[src/rtl/call_system_multi_pkg.sv]
// Shared width helpers and arbiter state encoding for the multi-station
// call-light controller.
package call_pkg;

  function automatic int ch_w(input int n);
    return (n > 1) ? $clog2(n) : 1;
  endfunction

  function automatic int cnt_w(input int n);
    return $clog2(n + 1);
  endfunction

  typedef enum logic {
    ARB_IDLE,
    ARB_PRESENT
  } arb_state_e;

endpackage

[src/rtl/call_system_multi_if.sv]
// Station request/cancel inputs, operator serve handshake and status outputs.
interface call_system_multi_if #(
  parameter int N_CH = 4
);
  import call_pkg::*;

  logic [N_CH-1:0]          call;
  logic [N_CH-1:0]          cancel;
  logic                     serve_ack;
  logic [N_CH-1:0]          light;
  logic [N_CH-1:0]          escalated;
  logic                     serve_valid;
  logic [ch_w(N_CH)-1:0]    serve_id;
  logic [cnt_w(N_CH)-1:0]   pending_count;

  modport slave (
    input  call, cancel, serve_ack,
    output light, escalated, serve_valid, serve_id, pending_count
  );

  modport master (
    output call, cancel, serve_ack,
    input  light, escalated, serve_valid, serve_id, pending_count
  );
endinterface

[src/rtl/call_system_multi_station.sv]
// One station: call light, saturating escalation timer and overdue flag.
module call_station #(
  parameter int ESC_CYCLES = 16
) (
  input  logic clk,
  input  logic reset,
  input  logic call,
  input  logic cancel,
  input  logic ack_hit,
  output logic light,
  output logic light_nxt,
  output logic escalated
);
  localparam int TW = $clog2(ESC_CYCLES + 1);
  localparam logic [TW-1:0] T_MAX = TW'(ESC_CYCLES);

  logic          light_q, light_d;
  logic          esc_q, esc_d;
  logic [TW-1:0] timer_q, timer_d;

  always_comb begin
    light_d = call | (light_q & ~cancel & ~ack_hit);
    timer_d = '0;
    // A lit station cleared and re-called in the same cycle starts a fresh wait.
    if (light_d && light_q && !(call && (cancel || ack_hit))) begin
      timer_d = (timer_q == T_MAX) ? timer_q : timer_q + 1'b1;
    end
    esc_d = light_d & (timer_d == T_MAX);
  end

  always_ff @(posedge clk) begin
    if (reset) begin
      light_q <= 1'b0;
      esc_q   <= 1'b0;
      timer_q <= '0;
    end else begin
      light_q <= light_d;
      esc_q   <= esc_d;
      timer_q <= timer_d;
    end
  end

  assign light     = light_q;
  assign light_nxt = light_d;
  assign escalated = esc_q;
endmodule

[src/rtl/call_system_multi.sv]
// Multi-station call-light controller: per-station lights/timers plus a
// two-level (escalated first) round-robin arbiter with valid/ack serve handshake.
module call_system_multi
  import call_pkg::*;
#(
  parameter int N_CH       = 4,
  parameter int ESC_CYCLES = 16
) (
  input  logic                 clk,
  input  logic                 reset,
  call_system_multi_if.slave   bus
);
  localparam int CH_W = ch_w(N_CH);
  localparam int CNT_W = cnt_w(N_CH);
  localparam int unsigned NU = N_CH;

  logic [N_CH-1:0] light, light_nxt, esc, ack_hit;
  logic [N_CH-1:0] cand, esc_cand;

  arb_state_e       state_q, state_d;
  logic             serve_valid_q, serve_valid_d;
  logic [CH_W-1:0]  serve_id_q, serve_id_d;
  logic [CH_W-1:0]  rr_ptr_q, rr_ptr_d;
  logic [CNT_W-1:0] pending_q, pending_d;

  logic             esc_found, norm_found;
  logic [CH_W-1:0]  esc_id, norm_id, idx;
  int unsigned      pos;

  for (genvar i = 0; i < N_CH; i++) begin : g_st
    assign ack_hit[i] = serve_valid_q & bus.serve_ack & (serve_id_q == CH_W'(i));

    call_station #(.ESC_CYCLES(ESC_CYCLES)) u_station (
      .clk       (clk),
      .reset     (reset),
      .call      (bus.call[i]),
      .cancel    (bus.cancel[i]),
      .ack_hit   (ack_hit[i]),
      .light     (light[i]),
      .light_nxt (light_nxt[i]),
      .escalated (esc[i])
    );
  end

  // Stations going dark on this edge are excluded so a dead station is never granted.
  assign cand     = light & light_nxt;
  assign esc_cand = esc & cand;

  always_comb begin
    esc_found  = 1'b0;
    norm_found = 1'b0;
    esc_id     = '0;
    norm_id    = '0;
    pos        = 0;
    idx        = '0;
    for (int unsigned off = 0; off < NU; off++) begin
      pos = 32'(rr_ptr_q) + off;
      if (pos >= NU) pos = pos - NU;
      idx = CH_W'(pos);
      if (!esc_found && esc_cand[idx]) begin
        esc_found = 1'b1;
        esc_id    = idx;
      end
      if (!norm_found && cand[idx]) begin
        norm_found = 1'b1;
        norm_id    = idx;
      end
    end
  end

  always_comb begin
    state_d       = state_q;
    serve_valid_d = serve_valid_q;
    serve_id_d    = serve_id_q;
    rr_ptr_d      = rr_ptr_q;
    pending_d     = CNT_W'($countones(light));
    case (state_q)
      ARB_IDLE: begin
        if (esc_found) begin
          state_d       = ARB_PRESENT;
          serve_valid_d = 1'b1;
          serve_id_d    = esc_id;
        end else if (norm_found) begin
          state_d       = ARB_PRESENT;
          serve_valid_d = 1'b1;
          serve_id_d    = norm_id;
        end
      end
      ARB_PRESENT: begin
        if (|ack_hit) begin
          state_d       = ARB_IDLE;
          serve_valid_d = 1'b0;
          rr_ptr_d      = (serve_id_q == CH_W'(N_CH - 1)) ? '0 : serve_id_q + 1'b1;
        end else if (!light_nxt[serve_id_q]) begin
          state_d       = ARB_IDLE;
          serve_valid_d = 1'b0;
        end
      end
      default: state_d = ARB_IDLE;
    endcase
  end

  always_ff @(posedge clk) begin
    if (reset) begin
      state_q       <= ARB_IDLE;
      serve_valid_q <= 1'b0;
      serve_id_q    <= '0;
      rr_ptr_q      <= '0;
      pending_q     <= '0;
    end else begin
      state_q       <= state_d;
      serve_valid_q <= serve_valid_d;
      serve_id_q    <= serve_id_d;
      rr_ptr_q      <= rr_ptr_d;
      pending_q     <= pending_d;
    end
  end

  assign bus.light         = light;
  assign bus.escalated     = esc;
  assign bus.serve_valid   = serve_valid_q;
  assign bus.serve_id      = serve_id_q;
  assign bus.pending_count = pending_q;
endmodule

[src/flat_wrapper.sv]
// flat-port wrapper written by rule: the top's interface ports become plain ports
module call_system_multi_flat import call_pkg::*;
#(
  parameter int N_CH       = 4,
  parameter int ESC_CYCLES = 16
)
  (clk, reset, bus_call, bus_cancel, bus_serve_ack, bus_light, bus_escalated, bus_serve_valid, bus_serve_id, bus_pending_count);
  call_system_multi_if #(.N_CH(N_CH)) bus_i ();
  input  logic clk;
  input  logic reset;
  input wire logic [$bits(bus_i.call)-1:0] bus_call;
  input wire logic [$bits(bus_i.cancel)-1:0] bus_cancel;
  input wire logic [$bits(bus_i.serve_ack)-1:0] bus_serve_ack;
  output wire logic [$bits(bus_i.light)-1:0] bus_light;
  output wire logic [$bits(bus_i.escalated)-1:0] bus_escalated;
  output wire logic [$bits(bus_i.serve_valid)-1:0] bus_serve_valid;
  output wire logic [$bits(bus_i.serve_id)-1:0] bus_serve_id;
  output wire logic [$bits(bus_i.pending_count)-1:0] bus_pending_count;
  assign bus_i.call = bus_call;
  assign bus_i.cancel = bus_cancel;
  assign bus_i.serve_ack = bus_serve_ack;
  assign bus_light = bus_i.light;
  assign bus_escalated = bus_i.escalated;
  assign bus_serve_valid = bus_i.serve_valid;
  assign bus_serve_id = bus_i.serve_id;
  assign bus_pending_count = bus_i.pending_count;
  call_system_multi #(.N_CH(N_CH), .ESC_CYCLES(ESC_CYCLES)) u_core (.clk(clk), .reset(reset), .bus(bus_i));
endmodule
[config.mk]
export PLATFORM = asap7
export DESIGN_NAME = call_system_multi_flat
export DESIGN_NICKNAME = d
export VERILOG_FILES = /design/src/rtl/call_system_multi_pkg.sv /design/src/rtl/call_system_multi_if.sv /design/src/rtl/call_system_multi_station.sv /design/src/rtl/call_system_multi.sv /design/src/flat_wrapper.sv
export SDC_FILE = /design/constraint.sdc
export NUM_CORES = 1
export LEC_CHECK = 0
export BUFFER_PORTS_ARGS = -buffer_cell BUFx2_ASAP7_75t_R
export CAP_MARGIN = 20
export CORE_ASPECT_RATIO = 0.5
export CORE_UTILIZATION = 55
export CORNER = BC
export CTS_CLUSTER_DIAMETER = 20
export CTS_CLUSTER_SIZE = 24
export DETAILED_ROUTE_END_ITERATION = 7
export HOLD_SLACK_MARGIN = 3.0
export PLACE_DENSITY = 0.81
export SYNTH_ARGS = -nofsm -noshare
export SYNTH_HDL_FRONTEND = slang
export SYNTH_HIERARCHICAL = 1
export SYNTH_MINIMUM_KEEP_SIZE = 0
export SYNTH_SLANG_ARGS = --single-unit
[constraint.sdc]
# times in ps, capacitances in fF
create_clock -name clk -period 290 [get_ports clk]
set_clock_uncertainty 20 [all_clocks]
set_input_delay 43.5 -clock clk [delete_from_list [all_inputs] [get_ports clk]]
set_output_delay 43.5 -clock clk [all_outputs]
set_load 1 [all_outputs]
==> results.md, run 1 <==
Global route
• GR Overflow Total: 0
• largest net degree at the start of global routing: 13
• wire length of the first global-routing pass: 771 microns
• via count of the first global-routing pass: 1884
• total global routing track utilization: 6.88%

Route
• total wire length: 452 microns
• Final ANT Viol Nets: 0
• vias per std cell: 6.76
• per-cell routed wire length: 1.56 microns
• number of optimization iterations in the first detailed-route pass: 3
• Vias: 1961
• post-detailed-route DRC marker count: 0
• number of DRC markers after the initial detailed-route iteration: 44

Power
• power density over cell area: 12400 mW/mm^2
• net switching power: 112 uW
• worst supply voltage drop on vdd: 3970 uV
• clock network power share: 26.2%
• combinational share of power: 18.3%
• part of the total power dissipated in sequential elements: 55.5%
• Leak: 19.8 nW
• internal power contribution: 274 uW
• switching share of total power: 29.0%

Hold path
• number of cells on the worst hold path: 3
• launch instance of the worst min-delay path: bus_cancel[0]
• worst hold endpoint: u_core/g_st[0].u_station/timer_q[1]$_SDFF_PP0_
• type of the tightest min-delay check: in2reg

Layout
• synthesis-to-finish area growth: 11.3%
• fin nets: 265
• final instance area: 31.0 sq um
• fillcell total: 246
• most common cell after layout, fill and taps aside: DFFHQNx1
• fraction of final layout cells sized beyond drive strength 1: 34.3%
• diodes inserted: 0
• leading cell types in the layout, fill and taps excluded: 37 x DFFHQNx1, 34 x INVx1, 31 x BUFx2
• Core Util, Final: 63.8%

Die
• Core Rows: 18
• total I/O pin count: 25
• height of the die: 7.03 microns
• initial cell density of the core: 57.4%
• die area: 84.9 sq um
• core box area: 48.6 sq um
• width of the chip: 12.1 microns

Timing
• Worst Max-Slew Pin Slew: 60.5 ps
• final worst setup slack: 11.8 ps
• Min Clock Period, post-route: 278 ps
• Hold Violations, Final: 0
• count of final max-slew check failures: 0
• final count of negative-setup-slack endpoints: 0
• TNS Setup: 0 ps
• Rel. slew slack: 81.1%
• f_max: 3600 MHz
• unrepaired setup endpoints after global routing: no
• Period Utilization, post-route: 95.9%
• worst hold margin: 5.73 ps

Yosys
• area fraction in and, or, nand and nor cells after synthesis: 32.8%
• number of register bits inferred by synthesis: 37
• Synth Warn #: 37
• dominant cells by area after synthesis: DFFHQNx1 39%, AND3x1 7.5%, AND2x2 6.6%
• area share of the largest cell type after synthesis: 38.7%
• count of cell types in the netlist: 28
• top cell type by total area after synthesis: DFFHQNx1
• Syn Inst Count: 224
• portion of the post-synthesis area used by sequential elements: 38.7%
• post-synthesis xor/xnor area fraction: 4.03%
• post-synthesis area per instance: 0.124 sq um
• largest family of logic cells by synthesized area: simple AND/OR/NAND/NOR gates
• fraction of the mapped netlist area in adder cells: 0.733%
• Syn Nets: 236
• post-synthesis compound-gate area fraction: 16.3%
• Netlist Area Pre-Place: 27.9 sq um

Worst setup path
• Critical Path Start Type: register
• end of the worst register-to-register path: u_core/bus.serve_id[1]$_SDFFE_PP0P_
• critical path data arrival time: 286 ps
• highest net fanout along the worst path: 8
• number of cells on the worst reg-to-reg path: 10
• kind of critical path: reg2reg
• Worst Setup End Kind: register
• Required @ worst endpoint: 298 ps
• reg-to-reg setup timing slack: 12 ps
• Crit Reg-Reg Startpoint: u_core/bus.serve_id[0]$_SDFFE_PP0P_

Placement
• worst slack after detailed placement: 12.0 ps
• PortBufs: 24
• Final Wtd Congestion: 0.550
• Cell Area, Placed: 30.3 sq um
• hpwl dp: 357 microns

Clock tree
• CTS sink cnt: 37
• CTS tree: done
• CTS HTree Levels: 2
• library cell used as clock root buffer: BUFx2
• total CTS buffers: 5
• Max Buffers Root-to-Sink: 2
• clock insertion delay at the later pin of the skew report: 39 ps
• Worst-path clk slew: 27 ps
• PostCTS Resize Cnt: 0

Outcome
• result of the run: completed

Flow run
• number of violations of the max-capacitance limit: 0

[layer usage]
metal,global-route usage [%],vias to the layer above,wire [microns]
M3,13.1,111,203
M4,2.49,21,44
M7,0,-,0
M2,15.7,1017,188
M1,-,812,-
M6,0,0,0
M5,2.49,0,16
[sequential cells by signal, summed over array words and instances, names as in the netlist]
register / count
u_core/bus.serve_id: 2
u_core/g_st.u_station/light: 4
u_core/g_st.u_station/escalated: 4
u_core/g_st.u_station/timer_q: 20
u_core/bus.pending_count: 3
u_core/state_q: 1
u_core/rr_ptr_q: 2
u_core/bus.serve_valid: 1
[timing repair]
| action | 4_1_cts | 5_1_grt |
|---|---|---|
| endpoints found under the hold margin | 2 | 0 |
| setup buffers | 0 | 0 |
| hold buffers | 1 | 0 |
[power by group through the flow]
stage	registers [mW]	logic [mW]	clock network (mW)
after detailed placement	0.221	0.0702	0
final	0.214	0.0705	0.101
after floorplan	0.216	0.0634	0
after global placement	0.221	0.0696	0
after CTS	0.214	0.0708	0.103
after global routing	0.215	0.0740	0.108
[kinds of logic (layout without fill, tap and decap cells)]
group | after synthesis | count (layout)
adders and majority gates | 1 | 1
xor gates and xnor gates | 7 | 7
buffers and inverters | 40 | 70
AOI/OAI and AO/OA | 41 | 41
DFF | 37 | 37
and+or+nand+nor | 98 | 98
[through the flow]
step | cells | power, mW
3_3_place_gp | 281 | 0.291
4_1_cts | 290 | 0.387
5_1_grt | 290 | 0.397
3_5_place_dp | 281 | 0.292
2_1_floorplan | 224 | 0.279
6_report | 290 | 0.385
[cells in the mapped netlist (all sizes together)]
cell type / instances
XOR2: 6
AO32: 1
OA211: 8
AND2: 21
INV: 36
OR3: 6
OAI21: 6
AND5: 4
AO21: 10
NOR2: 5
NOR3: 4
OR4: 8
AND3: 24
NAND2: 19
AND4: 2
AOI211: 2
FA: 1
AO221: 3
OR2: 5
DFFHQN: 37
BUF: 4
AOI21: 1
OA21: 10
XNOR2: 1
[area by class of cell]
class	count	area, sq um	share of cell area, %
Timing Repair Buffer	26	1.91	6.16
Inverter	36	1.63	5.27
Clock inverter	2	0.175	0.564
Clock buffer	6	0.437	1.41
Tap cell	36	1.05	3.39
Sequential cell	37	10.8	34.8
Multi-Input combinational cell	147	15.0	48.4
[worst max path at each step]
stage                                                    from                                  end  slack, ps  cells past startpoint
after CTS                 u_core/bus.serve_id[0]$_SDFFE_PP0P_  u_core/bus.serve_id[1]$_SDFFE_PP0P_         13                     10
after floorplan           u_core/bus.serve_valid$_SDFFE_PP0P_  u_core/bus.serve_id[0]$_SDFFE_PP0P_         29                     11
after detailed placement                        bus_serve_ack  u_core/bus.serve_id[0]$_SDFFE_PP0P_         12                     12
after global routing      u_core/bus.serve_id[0]$_SDFFE_PP0P_  u_core/bus.serve_id[1]$_SDFFE_PP0P_          2                     10
final                     u_core/bus.serve_id[0]$_SDFFE_PP0P_  u_core/bus.serve_id[1]$_SDFFE_PP0P_         12                     10
after global placement                          bus_serve_ack  u_core/bus.serve_id[0]$_SDFFE_PP0P_         14                     12
[worst max-delay path: stages (launching register included)]
cell,delay [ps]
DFFHQNx1,58
INVx2,17
AND3x1,24
NOR3x1,17
OR2x2,23
AND3x1,19
AO21x1,19
OR3x1,22
AO221x1,23
AND4x1,15
AOI211x1,10
No activity file was read; power rests on OpenSTA's default activity.
==> run 2: changes to the inputs <==
--- a/config.mk
+++ b/config.mk
@@ -7,7 +7,6 @@
 export LEC_CHECK = 0
 export BUFFER_PORTS_ARGS = -buffer_cell BUFx2_ASAP7_75t_R
 export CAP_MARGIN = 20
-export CORE_ASPECT_RATIO = 0.5
 export CORE_UTILIZATION = 55
 export CORNER = BC
 export CTS_CLUSTER_DIAMETER = 20
==> run 2 against run 1 <==
Global-route usage increased by 0.37 points. Highest routed layer unchanged. Die area shrank 2.0%. Flip-flop and latch count unchanged. Register-to-register slack about the same. Worst hold slack gained 1.2 ps.
==> results.md, run 2 (synthesized netlist as in run 1, its figures left out) <==
Clock tree
• total CTS buffers: 5, unchanged
• post-CTS setup buffer count: 0, unchanged
• clock insertion delay at the later pin of the skew report: 38 ps, about the same
• PostCTS Resize Cnt: 0, unchanged
• CTS HTree Levels: 2, unchanged
• number of buffers added to fix hold violations after cts: 1, unchanged
• CTS tree: done
• CTS sink cnt: 37, unchanged
• library cell used as clock root buffer: BUFx2
• Max Buffers Root-to-Sink: 2, unchanged
• Worst-path clk slew: 25 ps, about the same

Route
• vias per std cell: 6.36, -6.0%
• WL M3: 221 microns, +8.9%
• number of optimization iterations in the first detailed-route pass: 4, +1
• Vias: 1952, -0.46%
• M2 wire length: 179 microns, -4.8%
• per-cell routed wire length: 1.48 microns, -4.9%
• number of DRC markers after the initial detailed-route iteration: 40, -9.1%
• routed length on M4: 35 microns, -20%
• Final ANT Viol Nets: 0, unchanged
• total wire length: 455 microns, +0.66%
• post-detailed-route DRC marker count: 0, unchanged

Placement
• worst slack after detailed placement: 11.0 ps, -0.956 ps
• hpwl dp: 352 microns, -1.4%
• PortBufs: 24, unchanged
• Final Wtd Congestion: 0.585, +6.3%

Global route
• via count of the first global-routing pass: 1849, -1.9%
• largest net degree at the start of global routing: 11, -2
• total global routing track utilization: 7.25%, +0.37 points
• GR Overflow Total: 0, unchanged
• wire length of the first global-routing pass: 755 microns, -2.1%

Timing
• Worst Max-Slew Pin Slew: 57.0 ps, -3.47 ps
• TNS Setup: 0 ps, unchanged
• f_max: 3590 MHz, -0.19%
• Hold Violations, Final: 0, unchanged
• Rel. slew slack: 82.2%, +1.1 points
• final count of negative-setup-slack endpoints: 0, unchanged
• final worst setup slack: 11.3 ps, -0.528 ps
• Min Clock Period, post-route: 279 ps, +0.528 ps
• worst hold margin: 6.95 ps, +1.22 ps
• unrepaired setup endpoints after global routing: no
• count of final max-slew check failures: 0, unchanged
• Period Utilization, post-route: 96.1%, +0.18 points

Worst setup path
• critical path's largest stage delay: 59 ps, about the same
• number of cells on the worst reg-to-reg path: 10, unchanged
• kind of critical path: reg2reg
• reg-to-reg setup timing slack: 11 ps, about the same
• highest net fanout along the worst path: 8, unchanged
• Worst path top cell family by delay: simple AND/OR/NAND/NOR gates
• crit path cell chain: INVx2 -> AND3x1 -> NOR3x1 -> OR2x2 -> AND3x1 -> AO21x1 -> OR3x1 -> AO221x1 -> AND4x1 -> AOI211x1
• critical path data arrival time: 288 ps, +3 ps
• critical path buffer and inverter count: 1, unchanged
• slowest cell on the critical path: DFFHQNx1
• Required @ worst endpoint: 300 ps, +2 ps
• end of the worst register-to-register path: u_core/bus.serve_id[1]$_SDFFE_PP0P_
• Worst Setup End Kind: register
• Critical Path Start Type: register
• most frequent CP cell: AND3x1
• Crit Reg-Reg Startpoint: u_core/bus.serve_id[0]$_SDFFE_PP0P_

Power
• Leak: 19.9 nW, +0.33%
• power density over cell area: 12200 mW/mm^2, -2.1%
• worst supply voltage drop on vdd: 2890 uV, -27%

Die
• die area: 83.1 sq um, -2.0%
• total I/O pin count: 25, unchanged
• width of the chip: 9.12 microns, -24%
• core box area: 49.7 sq um, +2.3%
• Core Rows: 26, +8
• initial cell density of the core: 56.1%, -1.3 points
• height of the die: 9.12 microns, +30%

Hold path
• launch instance of the worst min-delay path: bus_cancel[3]
• type of the tightest min-delay check: in2reg
• number of cells on the worst hold path: 3, unchanged
• worst hold endpoint: u_core/g_st[3].u_station/timer_q[1]$_SDFF_PP0_

Flow run
• number of violations of the max-capacitance limit: 0, unchanged

Layout
• leading cell types in the layout, fill and taps excluded: 37 x DFFHQNx1, 34 x INVx1, 33 x BUFx2
• fraction of final layout cells sized beyond drive strength 1: 34.5%, +0.26 points
• fin nets: 266, +0.38%
• fillcell total: 281, +14%
• most common cell after layout, fill and taps aside: DFFHQNx1
• flip-flop count of the largest register after layout: 20, unchanged
• diodes inserted: 0, unchanged
• synthesis-to-finish area growth: 13.1%
• Top reg by flops: u_core/g_st.u_station/timer_q

Outcome
• result of the run: completed

## run 2: cell count changes in the layout (fill, tap and decap cells not counted), sizes merged
cell  previous run  this run
INV             38        36
BUF             32        35
## run 2: report_power, final
group	internal (mW)	switching (mW)	leakage [nW]
logic	0.0398	0.0338	13.5
clock network	0.0364	0.0613	0.348
registers	0.202	0.0103	6.05
total	0.278	0.105	19.9
## run 2: final cells by class
type	instances	area (sq um)	area share [%]
Clock buffer	8	0.583	1.85
Sequential cell	37	10.8	34.2
Tap cell	52	1.52	4.81
Timing Repair Buffer	27	2.00	6.34
Multi-Input combinational cell	147	15.0	47.6
Inverter	36	1.63	5.18
## run 2: worst register-to-register path: cells and delay by family (launching register included)
kind	cells	stage delay, ps
and+or+nand+nor	6	119
DFF	1	59
AOI/OAI and AO/OA	3	53
buffers and inverters	1	19
## run 2: worst max-delay path by stage
stage,from,endpoint,slack [ps],cells after the start
CTS,u_core/bus.serve_id[0]$_SDFFE_PP0P_,u_core/bus.serve_id[1]$_SDFFE_PP0P_,14,10
finish,u_core/bus.serve_id[0]$_SDFFE_PP0P_,u_core/bus.serve_id[1]$_SDFFE_PP0P_,11,10
detailed placement,bus_serve_ack,u_core/bus.serve_id[0]$_SDFFE_PP0P_,11,12
global route,u_core/bus.serve_id[0]$_SDFFE_PP0P_,u_core/bus.serve_id[1]$_SDFFE_PP0P_,2,10
floorplan,u_core/bus.serve_valid$_SDFFE_PP0P_,u_core/bus.serve_id[0]$_SDFFE_PP0P_,29,11
global placement,bus_serve_ack,u_core/bus.serve_id[0]$_SDFFE_PP0P_,16,11
## run 2: per-stage QoR
| step | utilization, % | area [sq um] | std cells | total power, mW |
|---|---|---|---|---|
| finish | 63.5 | 31.5 | 307 | 0.384 |
| global route | 63.5 | 31.5 | 307 | 0.393 |
| CTS | 63.5 | 31.5 | 307 | 0.385 |
| detailed placement | 62.2 | 30.9 | 298 | 0.293 |
| global placement | 62.2 | 30.9 | 298 | 0.293 |
| floorplan | - | 27.9 | 224 | 0.279 |
## run 2: metal layers
| metal | vias up | share of wire (%) | GRT usage (%) |
|---|---|---|---|
| M1 | 814 | - | - |
| M2 | 1026 | 39 | 15.3 |
| M3 | 88 | 49 | 14.6 |
| M4 | 24 | 7.7 | 2.83 |
| M5 | 0 | 4.0 | 2.52 |
| M6 | 0 | 0 | 0 |
| M7 | - | 0 | 0 |
==> run 3: changes to the inputs <==
--- a/config.mk
+++ b/config.mk
@@ -5,15 +5,16 @@
 export SDC_FILE = /design/constraint.sdc
 export NUM_CORES = 1
 export LEC_CHECK = 0
+export ABC_AREA = 1
 export BUFFER_PORTS_ARGS = -buffer_cell BUFx2_ASAP7_75t_R
-export CAP_MARGIN = 20
 export CORE_UTILIZATION = 55
 export CORNER = BC
 export CTS_CLUSTER_DIAMETER = 20
 export CTS_CLUSTER_SIZE = 24
 export DETAILED_ROUTE_END_ITERATION = 7
+export GPL_ROUTABILITY_DRIVEN = 0
 export HOLD_SLACK_MARGIN = 3.0
-export PLACE_DENSITY = 0.81
+export PLACE_DENSITY = 0.8
 export SYNTH_ARGS = -nofsm -noshare
 export SYNTH_HDL_FRONTEND = slang
 export SYNTH_HIERARCHICAL = 1
==> run 3 against run 2 <==
Critical path depth is 4 higher. Cell count is 46% higher. Flip-flop and latch count stayed put. Count of clock-buffer cells in the layout is 2 lower. Via count is 38% higher. Maximum frequency is 0.14% higher. Sequential power is 12% higher. Area after synthesis is 52% higher.
==> results.md, run 3 <==
Layout
• most common cell after layout, fill and taps aside: INVx1
• synthesis-to-finish area growth: 12.2%
• diodes inserted: 0, unchanged
• final instance area: 47.6 sq um, +51%
• fraction of final layout cells sized beyond drive strength 1: 30.8%, -3.7 points
• flip-flop count of the largest register after layout: 20, unchanged
• fin nets: 394, +48%
• Top reg by flops: u_core/g_st.u_station/timer_q
• leading cell types in the layout, fill and taps excluded: 54 x INVx1, 46 x OAI21x1, 35 x DFFHQNx1

Timing
• Period Utilization, post-route: 96.0%, -0.14 points
• count of final max-slew check failures: 0, unchanged
• f_max: 3590 MHz, +0.14%
• unrepaired setup endpoints after global routing: no
• Rel. slew slack: 72.0%, -10 points
• Worst Max-Slew Pin Slew: 89.6 ps, +32.6 ps
• Min Clock Period, post-route: 278 ps, -0.394 ps
• TNS Setup: 0 ps, unchanged
• final count of negative-setup-slack endpoints: 0, unchanged
• Hold Violations, Final: 0, unchanged

Route
• number of optimization iterations in the first detailed-route pass: 3, -1
• Final ANT Viol Nets: 0, unchanged
• total wire length: 678 microns, +49%
• Vias: 2698, +38%
• number of DRC markers after the initial detailed-route iteration: 37, -7.5%
• per-cell routed wire length: 1.52 microns, +2.3%
• post-detailed-route DRC marker count: 0, unchanged
• vias per std cell: 6.04, -5.1%

Worst setup path
• crit path cell chain: INVx1 -> AND2x2 -> AND3x1 -> NOR3x2 -> OR2x2 -> NAND2x1 -> OAI21x1 -> NAND2x1 -> NAND2x1 -> OR2x2 -> INVx1 -> OA21x2 -> NAND2x1 -> AOI21x1
• kind of critical path: reg2reg
• Required @ worst endpoint: 302 ps, +2 ps
• critical path buffer and inverter count: 2, +1
• Critical Path Start Type: register
• Worst path top cell family by delay: simple AND/OR/NAND/NOR gates
• critical path's largest stage delay: 39 ps, -20 ps
• highest net fanout along the worst path: 5, -3
• slowest cell on the critical path: DFFHQNx1
• most frequent CP cell: NAND2x1
• critical path data arrival time: 290 ps, +2 ps
• Worst Setup End Kind: register

Power
• switching share of total power: 40.9%, +13 points
• power density over cell area: 14700 mW/mm^2, +21%
• net switching power: 285 uW, +170%
• part of the total power dissipated in sequential elements: 33.9%, -21 points
• combinational share of power: 47.8%, +29 points
• internal power contribution: 413 uW, +48%
• worst supply voltage drop on vdd: 3570 uV, +24%
• Leak: 28.9 nW, +45%
• clock network power share: 18.2%, -7.3 points

Global route
• GR Overflow Total: 0, unchanged
• largest net degree at the start of global routing: 18, +7
• total global routing track utilization: 7.91%, +0.66 points
• via count of the first global-routing pass: 2718, +47%
• wire length of the first global-routing pass: 1.19 mm, +57%

Outcome
• result of the run: completed

Placement
• Cell Area, Placed: 46.8 sq um, +52%
• PortBufs: 24, unchanged
• hpwl dp: 583 microns, +66%

Yosys
• top cell type by total area after synthesis: DFFHQNx1
• dominant cells by area after synthesis: DFFHQNx1 25%, OAI21x1 13%, NOR3x1 9.8%
• ys async rst share: 0%, unchanged
• portion of the post-synthesis area used by sequential elements: 25.4%, -13 points
• list of most frequent post-synthesis cells: 56 x INVx1, 46 x OAI21x1, 37 x DFFHQNx1
• most common cell in the netlist: INVx1
• area share of the largest cell type after synthesis: 25.4%, -13 points
• Syn Nets: 352, +49%
• Syn Inst Count: 340, +52%
• number of register bits inferred by synthesis: 37, unchanged
• Netlist Area Pre-Place: 42.4 sq um, +52%
• count of cell types in the netlist: 29, +3.6%
• dominant register cell in the synthesized netlist: DFFHQNx1
• Synth Warn #: 37, unchanged
• post-synthesis area per instance: 0.125 sq um, +0.33%

Hold path
• type of the tightest min-delay check: in2reg

Die
• width of the chip: 10.8 microns, +18%
• initial cell density of the core: 56.1%, about the same
• Core Rows: 32, +23%
• die area: 116 sq um, +40%
• total I/O pin count: 25, unchanged
• core box area: 75.6 sq um, +52%
• height of the die: 10.8 microns, +18%

Clock tree
• Worst-path clk slew: 29 ps, +4 ps
• total CTS buffers: 5, unchanged
• CTS tree: done
• post-CTS setup buffer count: 0, unchanged
• clock insertion delay at the later pin of the skew report: 40 ps, +2 ps
• CTS sink cnt: 37, unchanged
• library cell used as clock root buffer: BUFx2
• CTS HTree Levels: 2, unchanged
• Max Buffers Root-to-Sink: 2, unchanged

Flow run
• number of violations of the max-capacitance limit: 0, unchanged

==> run 3: per-stage QoR <==
step	hold WS, ps	setup WS, ps	std cells	utilization (%)	power, mW
after CTS	12.4	8.85	447	62.9	0.701
after floorplan	18.2	0.721	340	-	0.516
after detailed placement	34.3	-2.19	439	61.9	0.579
after global placement	35.0	2.50	439	61.9	0.578
final	14.3	11.7	447	63.0	0.698
after global routing	12.4	2.02	447	63.0	0.722
==> run 3: final timing paths <==
path | from | end | slack [ps] | cells after the start
setup / recovery | u_core/bus.serve_valid$_SDFFE_PP0P_ | u_core/bus.serve_id[0]$_SDFFE_PP0P_ | 12 | 14
hold / removal | bus_call[3] | u_core/g_st[3].u_station/light$_SDFF_PP0_ | 14 | 3
setup reg to reg | u_core/bus.serve_valid$_SDFFE_PP0P_ | u_core/bus.serve_id[0]$_SDFFE_PP0P_ | 12 | 14
hold reg to reg | u_core/g_st[1].u_station/timer_q[4]$_SDFF_PP0_ | u_core/g_st[1].u_station/timer_q[0]$_SDFF_PP0_ | 34 | 2
==> run 3: power by group through the flow <==
| stage | clock network, mW | logic [mW] | registers, mW |
|---|---|---|---|
| floorplan | 0 | 0.283 | 0.233 |
| global placement | 0 | 0.334 | 0.244 |
| detailed placement | 0 | 0.335 | 0.244 |
| CTS | 0.128 | 0.336 | 0.237 |
| global route | 0.133 | 0.351 | 0.238 |
| finish | 0.127 | 0.334 | 0.237 |
==> run 3: cells by family after synthesis <==
family	Yosys count	synth area share, %
AOI/OAI and AO/OA	84	22.6
xor gates and xnor gates	2	0.790
adders and majority gates	1	0.481
buffers and inverters	75	10.9
DFF	37	25.4
and+or+nand+nor	141	39.9
==> run 3: cell type report <==
class / count / area, sq um
Inverter: 62 / 2.96
Timing Repair Buffer: 48 / 3.85
Fill cell: 418 / 28.0
Clock buffer: 6 / 0.598
Clock inverter: 2 / 0.204
Tap cell: 64 / 1.87
Sequential cell: 37 / 10.8
Multi-Input combinational cell: 228 / 27.3
==> run 3: worst reg2reg max path, stage by stage, from the launching register on <==
cell	delay [ps]
DFFHQNx1	39
INVx1	9
AND2x2	19
AND3x1	27
NOR3x2	14
OR2x2	24
NAND2x1	16
OAI21x1	12
NAND2x1	17
NAND2x1	14
OR2x2	19
INVx1	8
OA21x2	17
NAND2x1	8
AOI21x1	8
==> run 3: what timing repair did <==
action | in CTS | in global routing
setup endpoints to repair | 0 | 1
hold buffers | 0 | 0
resized for setup | 0 | 1
endpoints found under the hold margin | 0 | 0
==> run 3: routing by layer <==
metal | routed length (microns) | GRT usage, % | vias to the layer above
M7 | 0 | 0 | -
M6 | 0 | 0 | 0
M5 | 12 | 1.67 | 0
M4 | 31 | 1.89 | 16
M3 | 353 | 16.8 | 76
M2 | 280 | 17.8 | 1455
M1 | - | - | 1151
